$ cat config.mk
export PLATFORM = ihp-sg13g2
export DESIGN_NAME = uart_tx_fifo_flat
export DESIGN_NICKNAME = d
export VERILOG_FILES = /design/src/rtl/uart_tx_fifo_pkg.sv /design/src/rtl/uart_tx_fifo_if.sv /design/src/rtl/uart_fifo_mem.sv /design/src/rtl/uart_tx_fifo.sv /design/src/flat_wrapper.sv
export SDC_FILE = /design/constraint.sdc
export NUM_CORES = 1
export LEC_CHECK = 0
export BUFFER_PORTS_ARGS = -buffer_cell sg13g2_buf_2
export CAP_MARGIN = 30
export CORE_ASPECT_RATIO = 1.5
export CORE_UTILIZATION = 61
export DETAILED_ROUTE_END_ITERATION = 16
export GPL_TIMING_DRIVEN = 0
export PLACE_DENSITY = 0.81
export SLEW_MARGIN = 20
export SYNTH_ARGS = -nofsm -noshare
export SYNTH_HDL_FRONTEND = slang
export SYNTH_SLANG_ARGS = --single-unit
export TNS_END_PERCENT = 5
$ cat constraint.sdc
create_clock -name clk -period 1.43 [get_ports clk]
set_input_delay 0.0715 -clock clk [delete_from_list [all_inputs] [get_ports clk]]
set_output_delay 0.0715 -clock clk [all_outputs]
set_load 0.01 [all_outputs]
$ cat src/rtl/uart_tx_fifo_pkg.sv
`default_nettype none
// ============================================================================
// Module      : uart_tx_fifo_pkg
// Description : Shared types and constants for the UART byte sequencers.
//               Holds the launch FSM state encoding and the busy-wait timeout,
//               which the rx-side sequencer also uses.
// Revision    : 1.0 - initial release
// ============================================================================
package uart_tx_fifo_pkg;

    localparam int DATA_W             = 8;
    localparam int DEFAULT_DEPTH_LOG2 = 4;

    // Cycles the sequencer waits in S_WAIT_BUSY for the transmitter to raise
    // busy before it gives up on the launched byte.
    localparam logic [1:0] WAIT_BUSY_TIMEOUT = 2'd3;
    localparam logic [1:0] WAIT_BUSY_LAST    = WAIT_BUSY_TIMEOUT - 2'd1;

    typedef enum logic [1:0] {
        S_IDLE      = 2'd0,
        S_LAUNCH    = 2'd1,
        S_WAIT_BUSY = 2'd2,
        S_DRAIN     = 2'd3
    } seq_state_e;

endpackage : uart_tx_fifo_pkg
`default_nettype wire

$ cat src/rtl/uart_tx_fifo_if.sv
`default_nettype none
// ============================================================================
// Module      : uart_tx_fifo_if
// Description : Producer-side write port and transmitter-side launch port of
//               the UART tx FIFO. The slave modport is the FIFO itself; the
//               master modport is the surrounding logic (producers plus the
//               transmitter's busy flag).
// Revision    : 1.0 - initial release
// ============================================================================
interface uart_tx_fifo_if
    import uart_tx_fifo_pkg::*;
#(
    parameter int DEPTH_LOG2 = DEFAULT_DEPTH_LOG2
);
    logic [DATA_W-1:0]   wr_data;
    logic                wr_en;
    logic                full;
    logic                empty;
    logic [DEPTH_LOG2:0] count;
    logic                overflow;
    logic [DATA_W-1:0]   tx_byte;
    logic                tx_start;
    logic                tx_busy;

    modport master (
        output wr_data, wr_en, tx_busy,
        input  full, empty, count, overflow, tx_byte, tx_start
    );

    modport slave (
        input  wr_data, wr_en, tx_busy,
        output full, empty, count, overflow, tx_byte, tx_start
    );

endinterface : uart_tx_fifo_if
`default_nettype wire

$ cat src/rtl/uart_fifo_mem.sv
`default_nettype none
// ============================================================================
// Module      : uart_fifo_mem
// Description : Simple dual-port byte storage for the UART FIFOs. Registered
//               write, asynchronous read so the sequencer can capture the head
//               byte in the same cycle it pops it.
// Revision    : 1.0 - initial release
// ============================================================================
module uart_fifo_mem
    import uart_tx_fifo_pkg::*;
#(
    parameter int DEPTH_LOG2 = DEFAULT_DEPTH_LOG2
) (
    input  wire logic                  clk,
    input  wire logic                  we_i,
    input  wire logic [DEPTH_LOG2-1:0] waddr_i,
    input  wire logic [DATA_W-1:0]     wdata_i,
    input  wire logic [DEPTH_LOG2-1:0] raddr_i,
    output      logic [DATA_W-1:0]     rdata_o
);
    localparam int DEPTH = 1 << DEPTH_LOG2;

    logic [DATA_W-1:0] mem_q [0:DEPTH-1];

    // Storage write; contents need no reset because count gates every read.
    always_ff @(posedge clk) begin
        if (we_i) begin
            mem_q[waddr_i] <= wdata_i;
        end
    end

    assign rdata_o = mem_q[raddr_i];

endmodule : uart_fifo_mem
`default_nettype wire

$ cat src/rtl/uart_tx_fifo.sv
`default_nettype none
// ============================================================================
// Module      : uart_tx_fifo
// Description : Byte FIFO plus launch sequencer in front of the UART
//               transmitter. Producers push at clock rate; the sequencer pops
//               one byte at a time, pulses tx_start and paces itself on the
//               transmitter's busy flag.
// Revision    : 1.0 - initial release
// ============================================================================
module uart_tx_fifo
    import uart_tx_fifo_pkg::*;
#(
    parameter int DEPTH_LOG2 = DEFAULT_DEPTH_LOG2
) (
    input wire logic      clk,
    input wire logic      reset,
    uart_tx_fifo_if.slave fifo_if
);
    localparam logic [DEPTH_LOG2:0]   CNT_FULL = (DEPTH_LOG2+1)'(1 << DEPTH_LOG2);
    localparam logic [DEPTH_LOG2:0]   CNT_ONE  = (DEPTH_LOG2+1)'(1);
    localparam logic [DEPTH_LOG2-1:0] PTR_ONE  = DEPTH_LOG2'(1);

    logic [DEPTH_LOG2-1:0] wr_ptr_q, wr_ptr_d;
    logic [DEPTH_LOG2-1:0] rd_ptr_q, rd_ptr_d;
    logic [DEPTH_LOG2:0]   count_q,  count_d;
    logic                  overflow_q, overflow_d;
    logic [DATA_W-1:0]     tx_byte_q, tx_byte_d;
    logic                  tx_start_q, tx_start_d;
    logic [1:0]            wait_cnt_q, wait_cnt_d;
    seq_state_e            state_q, state_d;

    logic                  full;
    logic                  empty;
    logic                  push;
    logic                  pop;
    logic [DATA_W-1:0]     rd_data;

    // Full/empty come from the registered count, so a write while full is
    // dropped even when the sequencer pops in the same cycle.
    assign full  = (count_q == CNT_FULL);
    assign empty = (count_q == '0);
    assign push  = fifo_if.wr_en && !full;

    uart_fifo_mem #(
        .DEPTH_LOG2 (DEPTH_LOG2)
    ) u_mem (
        .clk     (clk),
        .we_i    (push),
        .waddr_i (wr_ptr_q),
        .wdata_i (fifo_if.wr_data),
        .raddr_i (rd_ptr_q),
        .rdata_o (rd_data)
    );

    // State register for pointers, count, sticky overflow and the sequencer.
    always_ff @(posedge clk) begin
        if (reset) begin
            wr_ptr_q   <= '0;
            rd_ptr_q   <= '0;
            count_q    <= '0;
            overflow_q <= 1'b0;
            tx_byte_q  <= '0;
            tx_start_q <= 1'b0;
            wait_cnt_q <= '0;
            state_q    <= S_DRAIN;
        end else begin
            wr_ptr_q   <= wr_ptr_d;
            rd_ptr_q   <= rd_ptr_d;
            count_q    <= count_d;
            overflow_q <= overflow_d;
            tx_byte_q  <= tx_byte_d;
            tx_start_q <= tx_start_d;
            wait_cnt_q <= wait_cnt_d;
            state_q    <= state_d;
        end
    end

    // Pointer and occupancy update; a simultaneous push and pop leaves count alone.
    always_comb begin
        wr_ptr_d   = wr_ptr_q;
        rd_ptr_d   = rd_ptr_q;
        count_d    = count_q;
        overflow_d = overflow_q;
        if (push) begin
            wr_ptr_d = wr_ptr_q + PTR_ONE;
        end
        if (pop) begin
            rd_ptr_d = rd_ptr_q + PTR_ONE;
        end
        if (fifo_if.wr_en && full) begin
            overflow_d = 1'b1;
        end
        case ({push, pop})
            2'b10:   count_d = count_q + CNT_ONE;
            2'b01:   count_d = count_q - CNT_ONE;
            default: count_d = count_q;
        endcase
    end

    // Launch sequencer: pop, pulse start, wait for busy (bounded), then wait
    // for the frame to finish. A launched byte is never re-sent.
    always_comb begin
        state_d    = state_q;
        wait_cnt_d = wait_cnt_q;
        tx_byte_d  = tx_byte_q;
        tx_start_d = 1'b0;
        pop        = 1'b0;
        case (state_q)
            S_IDLE: begin
                if (!empty) begin
                    pop        = 1'b1;
                    tx_byte_d  = rd_data;
                    tx_start_d = 1'b1;
                    state_d    = S_LAUNCH;
                end
            end
            S_LAUNCH: begin
                wait_cnt_d = '0;
                state_d    = S_WAIT_BUSY;
            end
            S_WAIT_BUSY: begin
                if (fifo_if.tx_busy || (wait_cnt_q == WAIT_BUSY_LAST)) begin
                    state_d = S_DRAIN;
                end else begin
                    wait_cnt_d = wait_cnt_q + 2'd1;
                end
            end
            S_DRAIN: begin
                if (!fifo_if.tx_busy) begin
                    state_d = S_IDLE;
                end
            end
            default: state_d = S_DRAIN;
        endcase
    end

    assign fifo_if.full     = full;
    assign fifo_if.empty    = empty;
    assign fifo_if.count    = count_q;
    assign fifo_if.overflow = overflow_q;
    assign fifo_if.tx_byte  = tx_byte_q;
    assign fifo_if.tx_start = tx_start_q;

endmodule : uart_tx_fifo
`default_nettype wire

$ cat src/flat_wrapper.sv
// flat-port wrapper written by rule: the top's interface ports become plain ports
module uart_tx_fifo_flat import uart_tx_fifo_pkg::*;
#(
    parameter int DEPTH_LOG2 = DEFAULT_DEPTH_LOG2
)
  (clk, reset, fifo_if_wr_data, fifo_if_wr_en, fifo_if_tx_busy, fifo_if_full, fifo_if_empty, fifo_if_count, fifo_if_overflow, fifo_if_tx_byte, fifo_if_tx_start);
  uart_tx_fifo_if #(.DEPTH_LOG2(DEPTH_LOG2)) fifo_if_i ();
  input wire logic clk;
  input wire logic reset;
  input wire logic [$bits(fifo_if_i.wr_data)-1:0] fifo_if_wr_data;
  input wire logic [$bits(fifo_if_i.wr_en)-1:0] fifo_if_wr_en;
  input wire logic [$bits(fifo_if_i.tx_busy)-1:0] fifo_if_tx_busy;
  output wire logic [$bits(fifo_if_i.full)-1:0] fifo_if_full;
  output wire logic [$bits(fifo_if_i.empty)-1:0] fifo_if_empty;
  output wire logic [$bits(fifo_if_i.count)-1:0] fifo_if_count;
  output wire logic [$bits(fifo_if_i.overflow)-1:0] fifo_if_overflow;
  output wire logic [$bits(fifo_if_i.tx_byte)-1:0] fifo_if_tx_byte;
  output wire logic [$bits(fifo_if_i.tx_start)-1:0] fifo_if_tx_start;
  assign fifo_if_i.wr_data = fifo_if_wr_data;
  assign fifo_if_i.wr_en = fifo_if_wr_en;
  assign fifo_if_i.tx_busy = fifo_if_tx_busy;
  assign fifo_if_full = fifo_if_i.full;
  assign fifo_if_empty = fifo_if_i.empty;
  assign fifo_if_count = fifo_if_i.count;
  assign fifo_if_overflow = fifo_if_i.overflow;
  assign fifo_if_tx_byte = fifo_if_i.tx_byte;
  assign fifo_if_tx_start = fifo_if_i.tx_start;
  uart_tx_fifo #(.DEPTH_LOG2(DEPTH_LOG2)) u_core (.clk(clk), .reset(reset), .fifo_if(fifo_if_i));
endmodule
# == After elaboration in Yosys (flattened, before gate mapping) ==
# Memories as Yosys holds them, arrays and structs flattened. A register that Yosys moved wholly into a read port is not among the register bits.
# Index checks and enable logic that the tools add are counted.
# classes
n_addsub,5
eq_ne,11
muxes,11
bitwise,1
n_reduce_logical,11
# ops
cell,count
$pmux 5 s2,1
$add 4x1->4 const B,2
$eq 2x2->1 const B,4
$mux 2,4
$pmux 2 s4,1
$ne 2x2->1 const B,3
$add 5x1->5 const B,1
$eq 5x5->1 const B,1
$logic_not 5->1,1
$sub 5x1->5 const B,1
$eq 2x1->1 const B,2
$mux 1,4
$pmux 2 s2,1
$reduce_and 2->1,2
$reduce_bool 2->1,2
$reduce_and 3->1,1
$add 2x1->2 const B,1
$logic_and 1x1->1,2
$logic_not 2->1,1
$ne 2x1->1 const B,1
$logic_not 1->1,1
$logic_or 1x1->1,1
$not 1->1,1
# totals
reg_bits,19
mem_bits_rw,128
input_bits,12
out_inout_bits,17
word_cells,47
mem_count,1
# mem_list
memory,depth,word_bits,rd,rd_clocked_by_memory_dff,wr,line_no,source
u_core.u_mem.mem_q,16,8,1,1,1,uart_fifo_mem.sv:23,logic [DATA_W-1:0] mem_q [0:DEPTH-1];

# == Longest topological paths before layout ==
# Gate-level depths: netlist (run 1).
# depth
ltp_word,5
depth_mapped,8
mapped_depth_nobuf,5

# == By module ==
# A second synthesis (run 1) with hierarchy kept.
# unflattened
hier_cells,540
area_unflattened_um2,13600.1
# modules_own_cells
module,instances,cells_per_inst,area_each_um2,seq_area_each_um2
uart_fifo_mem,1,386,10923.9,6270.6
uart_tx_fifo,1,154,2676.2,1322.7

# == Least setup slack after synthesis (run 1) ==
# OpenSTA, ideal clock, no wires.
# synth_path
kind,register to register
startpoint,register u_core.count_q[0] (netlist: u_core.fifo_if.count[0])
endpoint,memory u_core.u_mem.mem_q[8][7]
setup_time_ps,122
arrival_ps,1137
t_required_ps,1308
path_slack_ps,171
path_stages_with_launch,9
path_buffers,3
path_cell_list,dfrbpq_1 > buf_8 > or4_1 > buf_2 > o21ai_1 > nor3_1 > nand2_1 > buf_4 > mux2_1
# synth_between
elab_chain_len,5
# synth_rtl
item,line_no,source
start: declaration,uart_tx_fifo.sv:25,"logic [DEPTH_LOG2:0] count_q, count_d;"
start signal: assignment,uart_tx_fifo.sv:69,count_q <= count_d;
$eq 5x5->1,uart_tx_fifo.sv:40,assign full = (count_q == CNT_FULL);
$logic_not 1->1,uart_tx_fifo.sv:42,assign push = fifo_if.wr_en && !full;
$logic_and 1x1->1,uart_tx_fifo.sv:42,
$mux 1,uart_fifo_mem.sv:27,if (we_i) begin
$mux 1 (not written as such),uart_fifo_mem.sv:28,mem_q[waddr_i] <= wdata_i;
end: declaration,uart_fifo_mem.sv:23,
# Every way passes these cells.

# == Worst setup path after layout (run 1) ==
# layout_path
startpoint,register u_core.count_q[2] (netlist: u_core.fifo_if.count[2])
endpoint,memory u_core.u_mem.mem_q[7][6]
# The elaborated chain is that of the path after synthesis.

==> results of run 1 <==
per-layer routing:
| layer | GRT usage [%] | part of all wire, % |
|---|---|---|
| Metal3 | 13.99 | 38 |
| Metal4 | 0.7655 | 5.7 |
| Metal2 | 27.13 | 56 |
| Metal5 | 0 | 0 |
flip-flops by register name (all words and copies together), names as in the netlist:
name / flops
u_core.fifo_if.count: 5
u_core.fifo_if.overflow: 1
u_core.fifo_if.tx_byte: 8
u_core.fifo_if.tx_start: 1
u_core.rd_ptr_q: 4
u_core.state_q: 2
u_core.u_mem.mem_q: 128
u_core.wait_cnt_q: 2
u_core.wr_ptr_q: 4
power by group through the flow:
stage | Combinational (mW) | Sequential, mW | Clock [mW]
floorplan | 0.641 | 6.60 | 0
global placement | 0.771 | 6.63 | 0
detailed placement | 0.806 | 6.65 | 0
CTS | 0.853 | 6.61 | 4.79
global route | 0.953 | 6.63 | 4.99
finish | 0.873 | 6.61 | 4.79
logic make-up after synthesis:
group	share of synthesized area, %
muxes	28.91
DFF	56.54
and+or+nand+nor	5.931
buffers and inverters	5.093
AOI/OAI and AO/OA	2.174
xor gates and xnor gates	1.297
other	0.05404
metrics by stage:
step | power (mW) | setup TNS (ps) | instances
global route | 12.58 | -214.8 | 796
CTS | 12.25 | -3.619 | 792
detailed placement | 7.455 | -3204 | 721
finish | 12.27 | 0 | 796
floorplan | 7.237 | 0 | 680
global placement | 7.402 | -307.1 | 698
Yosys cell counts:
master	count
nor4_1	2
nor3_1	3
dfrbpq_1	155
buf_4	12
tiehi	1
inv_1	7
nand2_2	3
nor3_2	1
buf_1	33
and4_1	2
nand2b_1	9
nand4_1	5
xor2_1	7
a22oi_1	3
a21oi_1	16
nor4_2	1
a221oi_1	1
or4_1	2
mux2_1	130
a21oi_2	1
a21o_1	1
o21ai_1	8
mux4_1	40
and3_2	1
xnor2_1	5
nand3_1	4
or2_1	5
nor2_1	25
and2_1	2
buf_2	10
buf_8	6
nor2b_1	4
nand2_1	21
cell type report:
type,count,area [um^2]
Clock inverter,5,27.22
Multi-Input combinational cell,302,5173
Fill cell,751,4531
Tie cell,155,1125
Sequential cell,155,7597
Clock buffer,49,1504
Buffer,61,738.5
Inverter,7,38.10
Timing Repair Buffer,62,671.3
worst paths after layout:
path	from	to	slack [ps]	cells past startpoint
min reg2reg	u_core.fifo_if.overflow	u_core.fifo_if.overflow	300	2
max	u_core.fifo_if.count[2]	u_core.u_mem.mem_q[7][6]	70	9
min	fifo_if_wr_data[3]	u_core.u_mem.mem_q[8][3]	10	2
max reg2reg	u_core.fifo_if.count[2]	u_core.u_mem.mem_q[7][6]	70	9
timing repair:
action | 4_1_cts | 5_1_grt
endpoints found under the hold margin | 42 | 0
setup buffers | 6 | 4
gates resized for setup | 19 | 21
endpoints found under the setup margin | 57 | 85
hold buffers | 11 | 0
pin swaps | 4 | 4
==> results.toml, run 1 <==
[status]
status = "finished, violations left"
violations = "max-fanout violations"

[logic_synthesis]
ys_seq_area_share_pct = 56.54
synth_area_per_cell_um2 = 25.53
ys_types = 33
synth.top_cell.area_share_pct = 56.54
netlist_area_mm2 = 0.01343
synth_top_area_cell = "dfrbpq_1"
synth_area_leaders = "dfrbpq_1, mux2_1, mux4_1, buf_1, nor2_1"
ys_ff_latch = 155
netlist_instances = 526
ys_warn_count = 1

[die]
die_w_um = 156.2
die_h_um = 216.7
core_mm2 = 0.02140
ioPinCount = 29
initial_core_util_pct = 62.74
taps = 0
dieArea_mm2 = 0.03384
row_count = 47

[critical_path]
start_kind = "register"
max_stage_delay_ps = 180
crit_arrival_ps = 1610
cp_cell_sequence = "buf_4 > nor4_2 > buf_2 > a21oi_2 > nand4_1 > buf_2 > nor2_2 > buf_8 > mux2_1"
crit_path_max_fanout = 8
path_buf_inv = 4
cpMaxStageDelayCell = "dfrbpq_1"
cp_top_family = "buffers and inverters"
cp.required_ps = 1680
endpoint_kind = "register"
crit_path_frequent_cell = "buf_2"
crit_type = "register to register"

[global_routing]
grt_use_total_pct = 10.14
grt.overflow.total = 0
grt_pass1_vias = 5121
grt_max_degree = 17
antenna_found_initial = 0
grt_first_pass_wirelength_um = 37920

[run]
drv_cap = 0

[placement]
place_area_mm2 = 0.01488
place_ws_ps = -407.4
hpwl_um = 17310
io_buffers = 18
place_congestion = 0.4541

[finish]
mostFrequentLayoutCells = "tiehi, dfrbpq_1, mux2_1"
final_nets = 805
drive_above_1_share_pct = 15.58
diodes = 0
area_growth_pct = 25.64
layout_commonest_cell = "tiehi"
fin_util_pct = 78.83
final_design_area_no_fill_mm2 = 0.01687

[timing]
max_freq_ghz = 0.7338
setup_viol = 0
drv_slew = 0
slew_headroom_pct = 87.57
fin_ws_ps = 67.23
drv_fanout = 1
rsz0062_at_grt = "true"
tightest_slew_ps = 311.6
worst_clock_skew_ps = 7.677
hold_slack_ps = 13.86
period_share_pct = 95.30
final-hold-violation-count = 0
period_needed_ps = 1363

[cts]
htreeDepth = 5
cts_tree = "done"
clkTransAtPathRegs_ps = 30
clkSinkCount = 155
cts_buffers = 49
insertion_delay_ps = 370
clockRootBuffer = "buf_8"
cts_buffer_depth = 3

[detailed_routing]
dr_total_vias = 4846
metal2_length_um = 14170
routed_wl_um = 25180
drtIter0Drc = 231
routedWlPerCell_um = 31.63
drc_errors = 0
metal4_length_um = 1429
final_antenna_net_count = 0
dr.pass1.iters = 4
routed_via_density = 6.088
wl_metal3_um = 9581

[power_and_ir_drop]
p_sw_mw = 1.985
vdd.ir_drop.worst_mv = 8.059
p_per_area_mw_per_mm2 = 727.4
internal_power_mw = 10.29
p_seq_share_pct = 53.8
p_leak_nw = 427.0
power_frac_comb_pct = 7.1
swShare_pct = 16.18
clockPowerShare_pct = 39.1

[worst_hold_path]
min_path_type = "input pin to register"
Power figures use the tool's default switching activity.
==> run 2: changes to the inputs <==
--- a/config.mk
+++ b/config.mk
@@ -8,10 +8,10 @@
 export BUFFER_PORTS_ARGS = -buffer_cell sg13g2_buf_2
 export CAP_MARGIN = 30
 export CORE_ASPECT_RATIO = 1.5
-export CORE_UTILIZATION = 61
+export CORE_UTILIZATION = 45
 export DETAILED_ROUTE_END_ITERATION = 16
 export GPL_TIMING_DRIVEN = 0
-export PLACE_DENSITY = 0.81
+export PLACE_DENSITY = 0.62
 export SLEW_MARGIN = 20
 export SYNTH_ARGS = -nofsm -noshare
 export SYNTH_HDL_FRONTEND = slang
==> run 2 against run 1 <==
Against the previous run: the flow still finishes with violations (max-fanout violations); register-to-register slack worse by 30 ps; non-clock buffer count is 4 lower; die area is 28% higher; total power hardly changed; clock-buffer cell count stayed put; wire length is 1.1% lower; maximum frequency is 2.0% lower; sequential cell count stayed put; combinational power is 1% higher; first-iteration DRC count is 4.3% higher.
==> results.toml, run 2 (synthesized netlist as in run 1, its figures left out) <==
[placement]
place_congestion = 0.4523
io_buffers = 18
hpwl_um = 18100

[die]
core_mm2 = 0.02924
die_w_um = 176.1
row_count = 55
dieArea_mm2 = 0.04341
ioPinCount = 29
taps = 0
die_h_um = 246.6
initial_core_util_pct = 45.93

[global_routing]
grt_first_pass_wirelength_um = 37370
antenna_found_initial = 0
grt.overflow.total = 0
grt_max_degree = 17
grt_use_total_pct = 7.815
grt_pass1_vias = 5059

[power_and_ir_drop]
p_leak_nw = 899.3
p_per_area_mw_per_mm2 = 731.5
vdd.ir_drop.worst_mv = 8.024

[detailed_routing]
topRoutingLayerUsed = "Metal4"
final_antenna_net_count = 0
routed_via_density = 5.908
metal2_length_um = 14040
wl_metal3_um = 10340
dr.pass1.iters = 4
routed_wl_um = 24900
drtIter0Drc = 241
routedWlPerCell_um = 31.44
metal4_length_um = 526
dr_total_vias = 4679
drc_errors = 0

[timing]
max_freq_ghz = 0.7189
final-hold-violation-count = 0
slew_headroom_pct = 87.29
period_share_pct = 97.28
period_needed_ps = 1391
tns_ps = 0
drv_slew = 0
rsz0062_at_grt = "true"
hold_slack_ps = 7.281
drv_fanout = 1
worst_clock_skew_ps = 4.003
setup_viol = 0
tightest_slew_ps = 318.8

[cts]
cts_tree = "done"
cts_buffer_depth = 3
insertion_delay_ps = 360
clockRootBuffer = "buf_8"
clkTransAtPathRegs_ps = 30
htreeDepth = 5
clkSinkCount = 155
cts_buffers = 49

[finish]
multi_input_area_mm2 = 0.005155
largest_reg_flops = 128
mostFrequentLayoutCells = "tiehi, dfrbpq_1, mux2_1"
area_growth_pct = 24.94
final_nets = 801
diodes = 0
layout_commonest_cell = "tiehi"
register_area_mm2 = 0.007597
fill_cells = 1464
drive_above_1_share_pct = 15.03
regMostFlops = "u_core.u_mem.mem_q"
fin_util_pct = 57.39

[critical_path]
cpMaxStageDelayCell = "buf_2"
path_buf_inv = 4
crit_path_max_fanout = 8
endpoint_kind = "register"
max_stage_delay_ps = 240
crit_path_frequent_cell = "buf_2"
start_kind = "register"
rrSetupSlack_ps = 40
crit_arrival_ps = 1630
cp.required_ps = 1670
cp_cell_sequence = "buf_1 > inv_1 > o21ai_1 > buf_2 > nor4_1 > buf_2 > mux2_1"
crit_type = "register to register"
cp_top_family = "buffers and inverters"

[worst_hold_path]
min_path_type = "input pin to register"

[status]
violations = "max-fanout violations"
status = "finished, violations left"

[run]
drv_cap = 0
run 2: layer usage:
| layer | global-route usage, % | vias to the layer above |
|---|---|---|
| Metal4 | 0.09211 | 0 |
| Metal2 | 20.25 | 2155 |
| Metal3 | 11.78 | 94 |
| Metal1 | - | 2430 |
| Metal5 | 0 | - |
run 2: stage by stage:
stage | cell area [um^2] | total power [mW] | setup WS [ps] | cells
floorplan | 14550 | 7.237 | 171.2 | 680
global placement | 14710 | 7.424 | -73.43 | 698
detailed placement | 14880 | 7.476 | -385.4 | 721
CTS | 16650 | 12.30 | 12.64 | 787
global route | 16780 | 12.63 | -40.33 | 792
finish | 16780 | 12.27 | 38.92 | 792
run 2: final timing paths:
path,startpoint,to,cells past startpoint
worst max-delay path,u_core.fifo_if.count[4],u_core.u_mem.mem_q[14][1],7
worst min-delay path,fifo_if_wr_data[5],u_core.u_mem.mem_q[9][5],2
worst max register to register,u_core.fifo_if.count[4],u_core.u_mem.mem_q[14][1],7
worst min register to register,u_core.fifo_if.overflow,u_core.fifo_if.overflow,2
run 2: repair_timing:
action                     4_1_cts  5_1_grt
resized for setup               17       14
setup endpoints to repair       49       73
setup buffers                    4        5
pin swaps                        2        3
hold buffers                     9        0
hold endpoints to repair        20        0
run 2: power by group:
| group | switching [mW] | internal [mW] |
|---|---|---|
| clock network | 1.47 | 3.32 |
| registers | 0.146 | 6.45 |
| logic | 0.369 | 0.515 |
| total | 1.98 | 10.3 |
run 2: final cells by class:
cell class,count,share of cell area (%)
plain buffers,60,4.250
tie cells,155,6.704
flip-flops and latches,155,45.27
inverters,7,0.2271
clock inverters,5,0.1622
multi-input cells,302,30.72
repair buffers,59,3.698
clock buffers,49,8.964
run 2: worst reg2reg max path, stage delays in order (launching register included):
cell and delay (ps):
dfrbpq_1 170, buf_1 140, inv_1 130, o21ai_1 100, buf_2 110, nor4_1 170, buf_2 240, mux2_1 210
